**src/rtl/traffic_pkg.sv**
```systemverilog
// Shared constants and press-FSM encoding for the traffic-light
// operator input path.
package traffic_pkg;

    typedef enum logic [1:0] {
        IDLE      = 2'd0,
        PRESSED   = 2'd1,
        LONG_HELD = 2'd2
    } press_state_t;

    localparam int CLK_HZ       = 1000000;
    localparam int DB_CYC_DEF   = 20000;
    localparam int LONG_CYC_DEF = 1000000;

endpackage

```
**src/rtl/btn_debouncer.sv**
```systemverilog
// Two-flop synchroniser followed by a counting debouncer that only
// accepts a new level after it has persisted for DB_CYC cycles.
module btn_debouncer
    import traffic_pkg::*;
#(
    parameter int DB_CYC = DB_CYC_DEF
) (
    input  logic clk,
    input  logic rst,
    input  logic btn,
    output logic db
);

    localparam int DW = (DB_CYC > 1) ? $clog2(DB_CYC) : 1;
    localparam logic [DW-1:0] DLIM = DW'(DB_CYC - 1);

    logic          sync1;
    logic          btn_s;
    logic [DW-1:0] dcnt;

    always_ff @(posedge clk) begin
        if (rst) begin
            sync1 <= 1'b0;
            btn_s <= 1'b0;
        end else begin
            sync1 <= btn;
            btn_s <= sync1;
        end
    end

    always_ff @(posedge clk) begin
        if (rst) begin
            db   <= 1'b0;
            dcnt <= '0;
        end else if (btn_s == db) begin
            dcnt <= '0;
        end else if (dcnt == DLIM) begin
            db   <= btn_s;
            dcnt <= '0;
        end else begin
            dcnt <= dcnt + DW'(1);
        end
    end

endmodule

```
**src/rtl/traffic_input_conditioner.sv**
```systemverilog
// Classifies debounced button presses as short or long and keeps the
// standby / test mode levels for the traffic light controller.
module traffic_input_conditioner
    import traffic_pkg::*;
#(
    parameter int DB_CYC   = DB_CYC_DEF,
    parameter int LONG_CYC = LONG_CYC_DEF
) (
    input  logic clk,
    input  logic rst,
    input  logic btn,
    output logic standby,
    output logic test,
    output logic short_pulse,
    output logic long_pulse
);

    localparam int HW = (LONG_CYC > 2) ? $clog2(LONG_CYC) : 1;
    // IDLE already spends the first db-high cycle, so PRESSED stops
    // one count early to land the strobe LONG_CYC cycles after the rise.
    localparam logic [HW-1:0] HLIM = HW'(LONG_CYC - 2);

    logic          db;
    press_state_t  state;
    press_state_t  state_nxt;
    logic [HW-1:0] hcnt;
    logic [HW-1:0] hcnt_nxt;
    logic          short_nxt;
    logic          long_nxt;

    btn_debouncer #(
        .DB_CYC(DB_CYC)
    ) u_db (
        .clk(clk),
        .rst(rst),
        .btn(btn),
        .db (db)
    );

    always_ff @(posedge clk) begin
        if (rst) begin
            state       <= IDLE;
            hcnt        <= '0;
            short_pulse <= 1'b0;
            long_pulse  <= 1'b0;
        end else begin
            state       <= state_nxt;
            hcnt        <= hcnt_nxt;
            short_pulse <= short_nxt;
            long_pulse  <= long_nxt;
        end
    end

    always_comb begin
        state_nxt = state;
        hcnt_nxt  = hcnt;
        short_nxt = 1'b0;
        long_nxt  = 1'b0;
        case (state)
            IDLE: begin
                if (db) begin
                    state_nxt = PRESSED;
                    hcnt_nxt  = '0;
                end
            end
            PRESSED: begin
                if (!db) begin
                    short_nxt = 1'b1;
                    state_nxt = IDLE;
                end else if (hcnt == HLIM) begin
                    long_nxt  = 1'b1;
                    state_nxt = LONG_HELD;
                end else begin
                    hcnt_nxt = hcnt + HW'(1);
                end
            end
            LONG_HELD: begin
                if (!db) begin
                    state_nxt = IDLE;
                end
            end
            default: state_nxt = IDLE;
        endcase
    end

    // Short presses are swallowed while in standby.
    always_ff @(posedge clk) begin
        if (rst) begin
            standby <= 1'b1;
            test    <= 1'b0;
        end else if (long_pulse) begin
            standby <= ~standby;
            test    <= 1'b0;
        end else if (short_pulse && !standby) begin
            test <= ~test;
        end
    end

endmodule

```
**config.mk**
```make
export PLATFORM = ihp-sg13g2
export DESIGN_NAME = traffic_input_conditioner
export DESIGN_NICKNAME = d
export VERILOG_FILES = /design/src/rtl/traffic_pkg.sv /design/src/rtl/btn_debouncer.sv /design/src/rtl/traffic_input_conditioner.sv
export SDC_FILE = /design/constraint.sdc
export NUM_CORES = 1
export LEC_CHECK = 0
export ABC_AREA = 1
export BUFFER_PORTS_ARGS = -buffer_cell sg13g2_buf_4
export CORE_MARGIN = 30
export CORE_UTILIZATION = 65
export CTS_CLUSTER_DIAMETER = 150
export CTS_CLUSTER_SIZE = 4
export DETAILED_ROUTE_END_ITERATION = 10
export HOLD_SLACK_MARGIN = 0.03
export PLACE_DENSITY = 0.87
export SLEW_MARGIN = 20
export SYNTH_ARGS = -nofsm -noshare
export SYNTH_HDL_FRONTEND = slang
export SYNTH_HIERARCHICAL = 1
export SYNTH_SLANG_ARGS = --single-unit
```
**constraint.sdc**
```tcl
create_clock -name clk -period 3.2 [get_ports clk]
set_input_delay 0.32 -clock clk [delete_from_list [all_inputs] [get_ports clk]]
set_output_delay 0.32 -clock clk [all_outputs]
set_load 0.05 [all_outputs]
```
Yosys cells after proc, flatten, opt, wreduce, memory -nomap -nowiden
Index checks and enable logic that the tools add are counted.
{"block": "word_totals", "register_bits": 44, "inputBits": 3, "output_inout_bits": 4, "word_cells": 49}
{"block": "op_classes", "addsub": 2, "eq_ne": 10, "n_mux": 11, "bitwise_logic": 5, "n_reduce_logical": 11}
{"op": "$mux W20", "count": 3}
{"op": "$pmux W20 S2", "count": 1}
{"op": "$add A20 B1 Y20 const B", "count": 1}
{"op": "$eq A20 B20 Y1 const B", "count": 1}
{"op": "$add A15 B1 Y15 const B", "count": 1}
{"op": "$eq A15 B15 Y1 const B", "count": 1}
{"op": "$mux W2", "count": 4}
{"op": "$pmux W2 S3", "count": 1}
{"op": "$reduce_or A3 Y1", "count": 2}
{"op": "$not A1 Y1", "count": 5}
{"op": "$ne A2 B1 Y1 const B", "count": 2}
{"op": "$ne A2 B2 Y1 const B", "count": 2}
{"op": "$reduce_and A4 Y1", "count": 1}
{"op": "$reduce_or A2 Y1", "count": 2}
{"op": "$ne A3 B3 Y1 const B", "count": 1}
{"op": "$reduce_and A3 Y1", "count": 1}
{"op": "$eq A2 B1 Y1 const B", "count": 1}
{"op": "$eq A2 B2 Y1 const B", "count": 1}
{"op": "$logic_not A2 Y1", "count": 1}
{"op": "$mux W1", "count": 2}
{"op": "$reduce_and A2 Y1", "count": 1}
{"op": "$reduce_bool A2 Y1", "count": 1}
{"op": "$eq A1 B1 Y1", "count": 1}
{"op": "$logic_and A1 B1 Y1", "count": 1}
{"op": "$logic_not A1 Y1", "count": 1}

Longest topological paths before layout
Gate-level depths: netlist (run 1).
{"block": "depth", "ltp_word": 4, "ltp_mapped": 11, "depth_no_buf": 11}

Modules after synthesis
The synthesis (run 1) kept the hierarchy.
{"module": "traffic_input_conditioner", "n_inst": 1, "cells_per_inst": 168, "area_each_um2": 2464.0, "seq_area_each_um2": 1273.7}
{"module": "btn_debouncer", "n_inst": 1, "cells_per_inst": 91, "area_each_um2": 1491.4, "seq_area_each_um2": 881.8}

Least setup slack after synthesis (run 1)
No wires, ideal clock.
{"block": "synth_path", "kind": "reg-to-reg", "startpoint": "reg u_db.dcnt[0]", "endpoint": "reg u_db.dcnt[14]", "setup_ns": 0.119, "t_arrival_ns": 1.092, "required_time_ns": 3.081, "slack_ns": 1.989, "stages_incl_launch_ff": 10, "path_buffers": 0, "period_less_slack_ns": 1.211, "path_cell_list": "dfrbpq_1 -> nand2_2 -> nor3_2 -> nand3_1 -> nor3_2 -> nand3_1 -> nor3_2 -> nand2_2 -> nand2b_2 -> nor2b_2"}
{"block": "synth_via", "elab_chain_len": 2, "word_cells_on_any_way": 3, "cone_classes": "1 x add/sub; 1 x eq/ne; 1 x reduce/logical"}
{"item": "start, declared", "line": "btn_debouncer.sv:19", "source": "logic [DW-1:0] dcnt;"}
{"item": "start signal, assigned", "line": "btn_debouncer.sv:41", "source": "dcnt <= dcnt + DW'(1);"}
{"item": "parallel branches: the longest is 2 deep, another holds $add A15 B1 Y15"}
Several ways; the timed one is not identified.
A chain may end at the register's enable or synchronous reset.

Worst setup path after layout (run 1)
Ends and elaborated chain as after synthesis.

==> results of run 1 <==
logic make-up (layout without fill, tap and decap cells):
| logic type | count (synthesis) | count (layout) |
|---|---|---|
| AO/OA/AOI/OAI | 18 | 18 |
| buffers and inverters | 36 | 56 |
| AND/OR/NAND/NOR | 158 | 158 |
| flip-flops | 44 | 44 |
| XOR/XNOR | 1 | 1 |
| other | 2 | 44 |
worst max-delay path: cells and delay by family (launching register included):
family	cells	cell delay, ns
simple gates	9	1.10
flops	1	0.21
power breakdown:
| group | internal, mW | total, mW | switching (mW) |
|---|---|---|---|
| registers | 0.741 | 0.742 | 0.000434 |
| clock network | 0.107 | 0.227 | 0.120 |
| logic | 0.00364 | 0.0158 | 0.0121 |
| total | 0.852 | 0.985 | 0.133 |
layout make-up:
cell class | instances | share of cell area, %
flip-flops and latches | 44 | 47.8
multi-input cells | 177 | 35.1
tie cells | 44 | 7.09
inverters | 34 | 4.23
clock buffers | 9 | 2.90
repair buffers | 9 | 2.42
clock inverters | 4 | 0.483
registers in the layout, indices dropped and copies added (netlist names):
signal       flops
hcnt            20
u_db/sync1       1
long_pulse       1
u_db/db          1
u_db/btn_s       1
short_pulse      1
state            2
test             1
u_db/dcnt       15
standby          1
synthesized netlist by cell type, drive strengths merged:
| library cell | count |
|---|---|
| buf | 2 |
| nand3 | 9 |
| nor2b | 8 |
| nand2b | 5 |
| dfrbpq | 44 |
| a21oi | 13 |
| o21ai | 5 |
| nor2 | 52 |
| inv | 34 |
| nor4 | 2 |
| nand3b | 1 |
| and3 | 1 |
| tiehi | 2 |
| nor3 | 32 |
| xnor2 | 1 |
| nand4 | 6 |
| nand2 | 41 |
| or3 | 1 |
per-stage QoR:
step | util [%] | std cells | total power, mW | cell area [µm²]
final | 76.7 | 321 | 0.985 | 4510
after global routing | 76.7 | 321 | 1.02 | 4510
after CTS | 76.7 | 321 | 0.990 | 4510
after detailed placement | 74.1 | 308 | 0.766 | 4350
after global placement | 74.1 | 308 | 0.766 | 4350
after floorplan | - | 301 | 0.762 | 4260
routing by layer:
layer   vias to the layer above  part of all wire, %  GRT usage [%]
Metal3                       28                   36           5.80
Metal5                        -                    0              0
Metal1                      943                    -              -
Metal2                      737                   62           12.5
Metal4                        0                  2.2              0
worst max path at each step:
stage / depth (start not counted) / end / from
after floorplan: 9 / u_db/dcnt[14] / u_db/dcnt[0]
after global placement: 9 / u_db/dcnt[14] / u_db/dcnt[0]
after detailed placement: 9 / u_db/dcnt[14] / u_db/dcnt[0]
after CTS: 9 / u_db/dcnt[14] / u_db/dcnt[0]
after global routing: 10 / u_db/dcnt[11] / u_db/dcnt[0]
final: 9 / u_db/dcnt[14] / u_db/dcnt[0]
==> impl_metrics.ini, run 1 <==
[critical_path]
path_cells = nand2_2 -> nor3_2 -> nand3_1 -> nor3_2 -> nand3_1 -> nor3_2 -> nand2_2 -> nand2b_2 -> nor2b_2
end_kind = flop
critPathMaxStageDelay_ns = 0.21
crit_top_cell = nor3_2
reg2reg_from = u_db/dcnt[0]
crit_type = reg -> reg
cp-start-kind = flop
worstReg2RegEnd = u_db/dcnt[14]
required_ns = 3.31
arrival_ns = 1.52
regToRegSetupSlack_ns = 1.79
crit_path_top_delay_cell = dfrbpq_1
ff2ff_path_depth = 9
crit_fanout = 4

[clocking]
cts-resized-gates = 0
path_clk_slew_ns = 0.04
clock_sinks = 44
cts_tree = done
h-tree-depth = 3
clk_path_buf_depth = 2
cts_setup_buffers = 0
root_buffer = buf_4
cts_hold_buf = 0
numCtsBuffers = 9
clkLatencyLatePin_ns = 0.23

[route]
vias = 1708
drt_iter0_markers = 119
drc = 0
wl_per_cell_um = 17.8
wl_metal2_um = 3530
wl_um = 5710
vias_per_cell = 5.32
dr_wl_metal4_um = 128
route.metal3.wl_um = 2050
firstDrtPassIters = 4
ant_nets = 0

[min_path]
worstHoldStart = btn
hp-class = in -> reg
whs_endpoint = u_db/sync1
min_path_cells = 2

[synthesis]
yosys_warnings = 4
ys_seq_area_share_pct = 54.5
synth.area.mux_share_pct = 0
synth_compound_area_share_pct = 4.13
synth_comb_area_leader = simple AND/OR/NAND/NOR gates
avgSynthCellArea_um2 = 15.3
synth_top_area_share_pct = 54.5
synth-xor-area-share_pct = 0.367
synth_cells = 259
synth-seq-cells = 44
yosysTopAreaCell = dfrbpq_1
ys_types = 24
ys_top_cells_by_area = dfrbpq_1 (54%), nor2_1 (8.8%), nand2_1 (6.6%), nor3_1 (5.7%), inv_1 (4.3%)
netlist_area_um2 = 3960
synth-simple-area-share_pct = 35.5

[sta]
tightest_slew_ns = 0.208
drv_slew = 0
hold_viol_final = 0
fin_crit_ns = 1.41
finalWorstSetupSlack_ns = 1.79
skew_ns = 0.00656
finalSetupViolations = 0
hold_slack_ns = 0.237
max_freq_mhz = 711
maxSlewHeadroom_pct = 91.7
post-route-period-util_pct = 44.0
finalSetupTns_ns = 0
rsz0062_at_grt = no
drv_fanout = 0

[floorplanning]
start_util_pct = 67.3
ios = 7
dieHeight_um = 138
rows = 20
die-area_um2 = 19000
core_area_um2 = 5880
tap_cells = 0
fp.dieW_um = 138

[job]
maxCapViolations = 0

[layout]
layout.area.seq_um2 = 2160
final_common_cell = nor2_1
area_growth_pct = 13.9
layout_common_cells = nor2_1 (48), dfrbpq_1 (44), tiehi (44)
fillCellCount = 286
multiInputGateArea_um2 = 1580
drive_gt1_share_pct = 12.5
n_antenna_cell = 0
fin_nets = 322

[global_route]
grt_max_degree = 9
grtUsageTotal_pct = 4.39
grt_first_pass_wirelength_um = 9680
grt_overflow_total = 0
antenna_found_initial = 0
grt_pass1_vias = 1719

[pwr]
peakVddDrop_mv = 1.60
p_per_area_nw_per_um2 = 219
p_leak_nw = 99.5

[place]
pre_cts_ws_ns = 1.83
gp_congestion = 0.461
hpwl_um = 4420
portBuffers = 6

[status]
status = finished, final reports clean
Power figures use the tool's default switching activity.
==> run 2, diff against run 1 <==
CORE_UTILIZATION = 60   (was 65)
PLACE_DENSITY = 0.81   (was 0.87)
clock period = 1.45 ns   (was 3.2 ns; I/O delays follow)
==> impl_metrics.ini, run 2 (same netlist as run 1, synthesis figures left out) <==
[sta]
drv_fanout = 0
rsz0062_at_grt = yes
fin_crit_ns = 1.39
hold_viol_final = 0
drv_slew = 0
finalSetupViolations = 0
maxSlewHeadroom_pct = 91.8
post-route-period-util_pct = 95.6
max_freq_mhz = 721
skew_ns = 0.00824
tightest_slew_ns = 0.206

[min_path]
hp-class = in -> reg

[layout]
layout_common_cells = nor2_1 (47), tiehi (44), dfrbpq_1 (42)
area_growth_pct = 15.9
final_common_cell = nor2_1
final_util_pct = 71.6
n_antenna_cell = 0
largest_reg_flops = 20
drive_gt1_share_pct = 13.6
fin_nets = 331
top_register = hcnt
reg.largest.list = hcnt x20, u_db/dcnt x15, state x2
finalNonFillerCells = 330

[route]
wl_per_cell_um = 17.7
dr_wl_metal4_um = 220
drt_iter0_markers = 74
vias = 1748
ant_nets = 0
drc = 0
wl_um = 5850
wl_metal2_um = 3450
vias_per_cell = 5.30
route.metal3.wl_um = 2180
firstDrtPassIters = 4

[pwr]
power_mw = 2.18
p_per_area_nw_per_um2 = 475
p_leak_nw = 128
peakVddDrop_mv = 7.36

[critical_path]
cp-start-kind = flop
arrival_ns = 1.49
crit_type = reg -> reg
end_kind = flop
crit_fanout = 4
required_ns = 1.55

[status]
status = finished, final reports clean

[global_route]
grt_overflow_total = 0
grt_max_degree = 9
grt_pass1_vias = 1697
grtUsageTotal_pct = 4.19
grt_first_pass_wirelength_um = 9510
antenna_found_initial = 0

[floorplanning]
tap_cells = 0
die-area_um2 = 19900
ios = 7
fp.dieW_um = 141
core_area_um2 = 6400
rows = 21
start_util_pct = 61.8
dieHeight_um = 141

[place]
hpwl_um = 4470
dpl.cell_count = 309
gp_congestion = 0.459
portBuffers = 6

[clocking]
root_buffer = buf_4
clk_path_buf_depth = 2
h-tree-depth = 3
cts_hold_buf = 0
clock_sinks = 44
path_clk_slew_ns = 0.04
cts_tree = done
numCtsBuffers = 9
clkLatencyLatePin_ns = 0.23

[job]
maxCapViolations = 0
[run 2: changes by cell type in the layout (fill, tap and decap cells not counted), sizes merged]
cell | before | now
buf | 18 | 27
[run 2: report_power, final]
part / total (mW) / internal (mW) / switching [mW]
Clock: 0.503 / 0.236 / 0.267
Combinational: 0.0355 / 0.00822 / 0.0273
Sequential: 1.64 / 1.64 / 0.00107
[run 2: final cells by class]
| cell class | instances | area, µm² |
|---|---|---|
| Clock inverter | 4 | 21.8 |
| Inverter | 34 | 192 |
| Fill cell | 313 | 1820 |
| Timing Repair Buffer | 18 | 176 |
| Sequential cell | 44 | 2160 |
| Multi-Input combinational cell | 177 | 1580 |
| Tie cell | 44 | 319 |
| Clock buffer | 9 | 131 |
[run 2: critical path, cell delays in order, from the launching register on]
cell      delay [ns]
dfrbpq_2        0.20
nand2_2         0.06
nor3_2          0.13
nand3_1         0.17
nor3_2          0.16
nand3_1         0.16
buf_2           0.12
buf_1           0.08
nor2_2          0.07
nor2_1          0.05
nor3_1          0.07
[run 2: repair_timing]
action | CTS | global route
gates resized for setup | 0 | 5
endpoints found under the hold margin | 0 | 0
setup buffers | 0 | 8
setup endpoints to repair | 0 | 5
[run 2: final timing paths]
kind,cells after the start,slack [ns],startpoint,to
max reg2reg,10,0.06,u_db/dcnt[0],u_db/dcnt[12]
min,2,0.07,rst,u_db/btn_s
max,10,0.06,u_db/dcnt[0],u_db/dcnt[12]
min reg2reg,1,0.26,u_db/sync1,u_db/btn_s
[run 2: metrics by stage]
step | TNS [ns] | setup WS, ns | hold WS (ns) | cell area (µm²)
floorplan | 0 | 0.239 | 0.198 | 4260
global placement | 0 | 0.155 | 0.247 | 4360
detailed placement | 0 | 0.0279 | 0.254 | 4360
CTS | 0 | 0.0146 | 0.0608 | 4510
global route | -0.0689 | -0.0322 | 0.0522 | 4580
finish | 0 | 0.0637 | 0.0678 | 4580
[run 2: per-layer routing]
metal | up-vias | GRT usage, % | share of wire (%)
Metal5 | - | 0 | 0
Metal4 | 0 | 0.0689 | 3.8
Metal3 | 52 | 5.55 | 37
Metal2 | 729 | 11.9 | 59
Metal1 | 967 | - | -
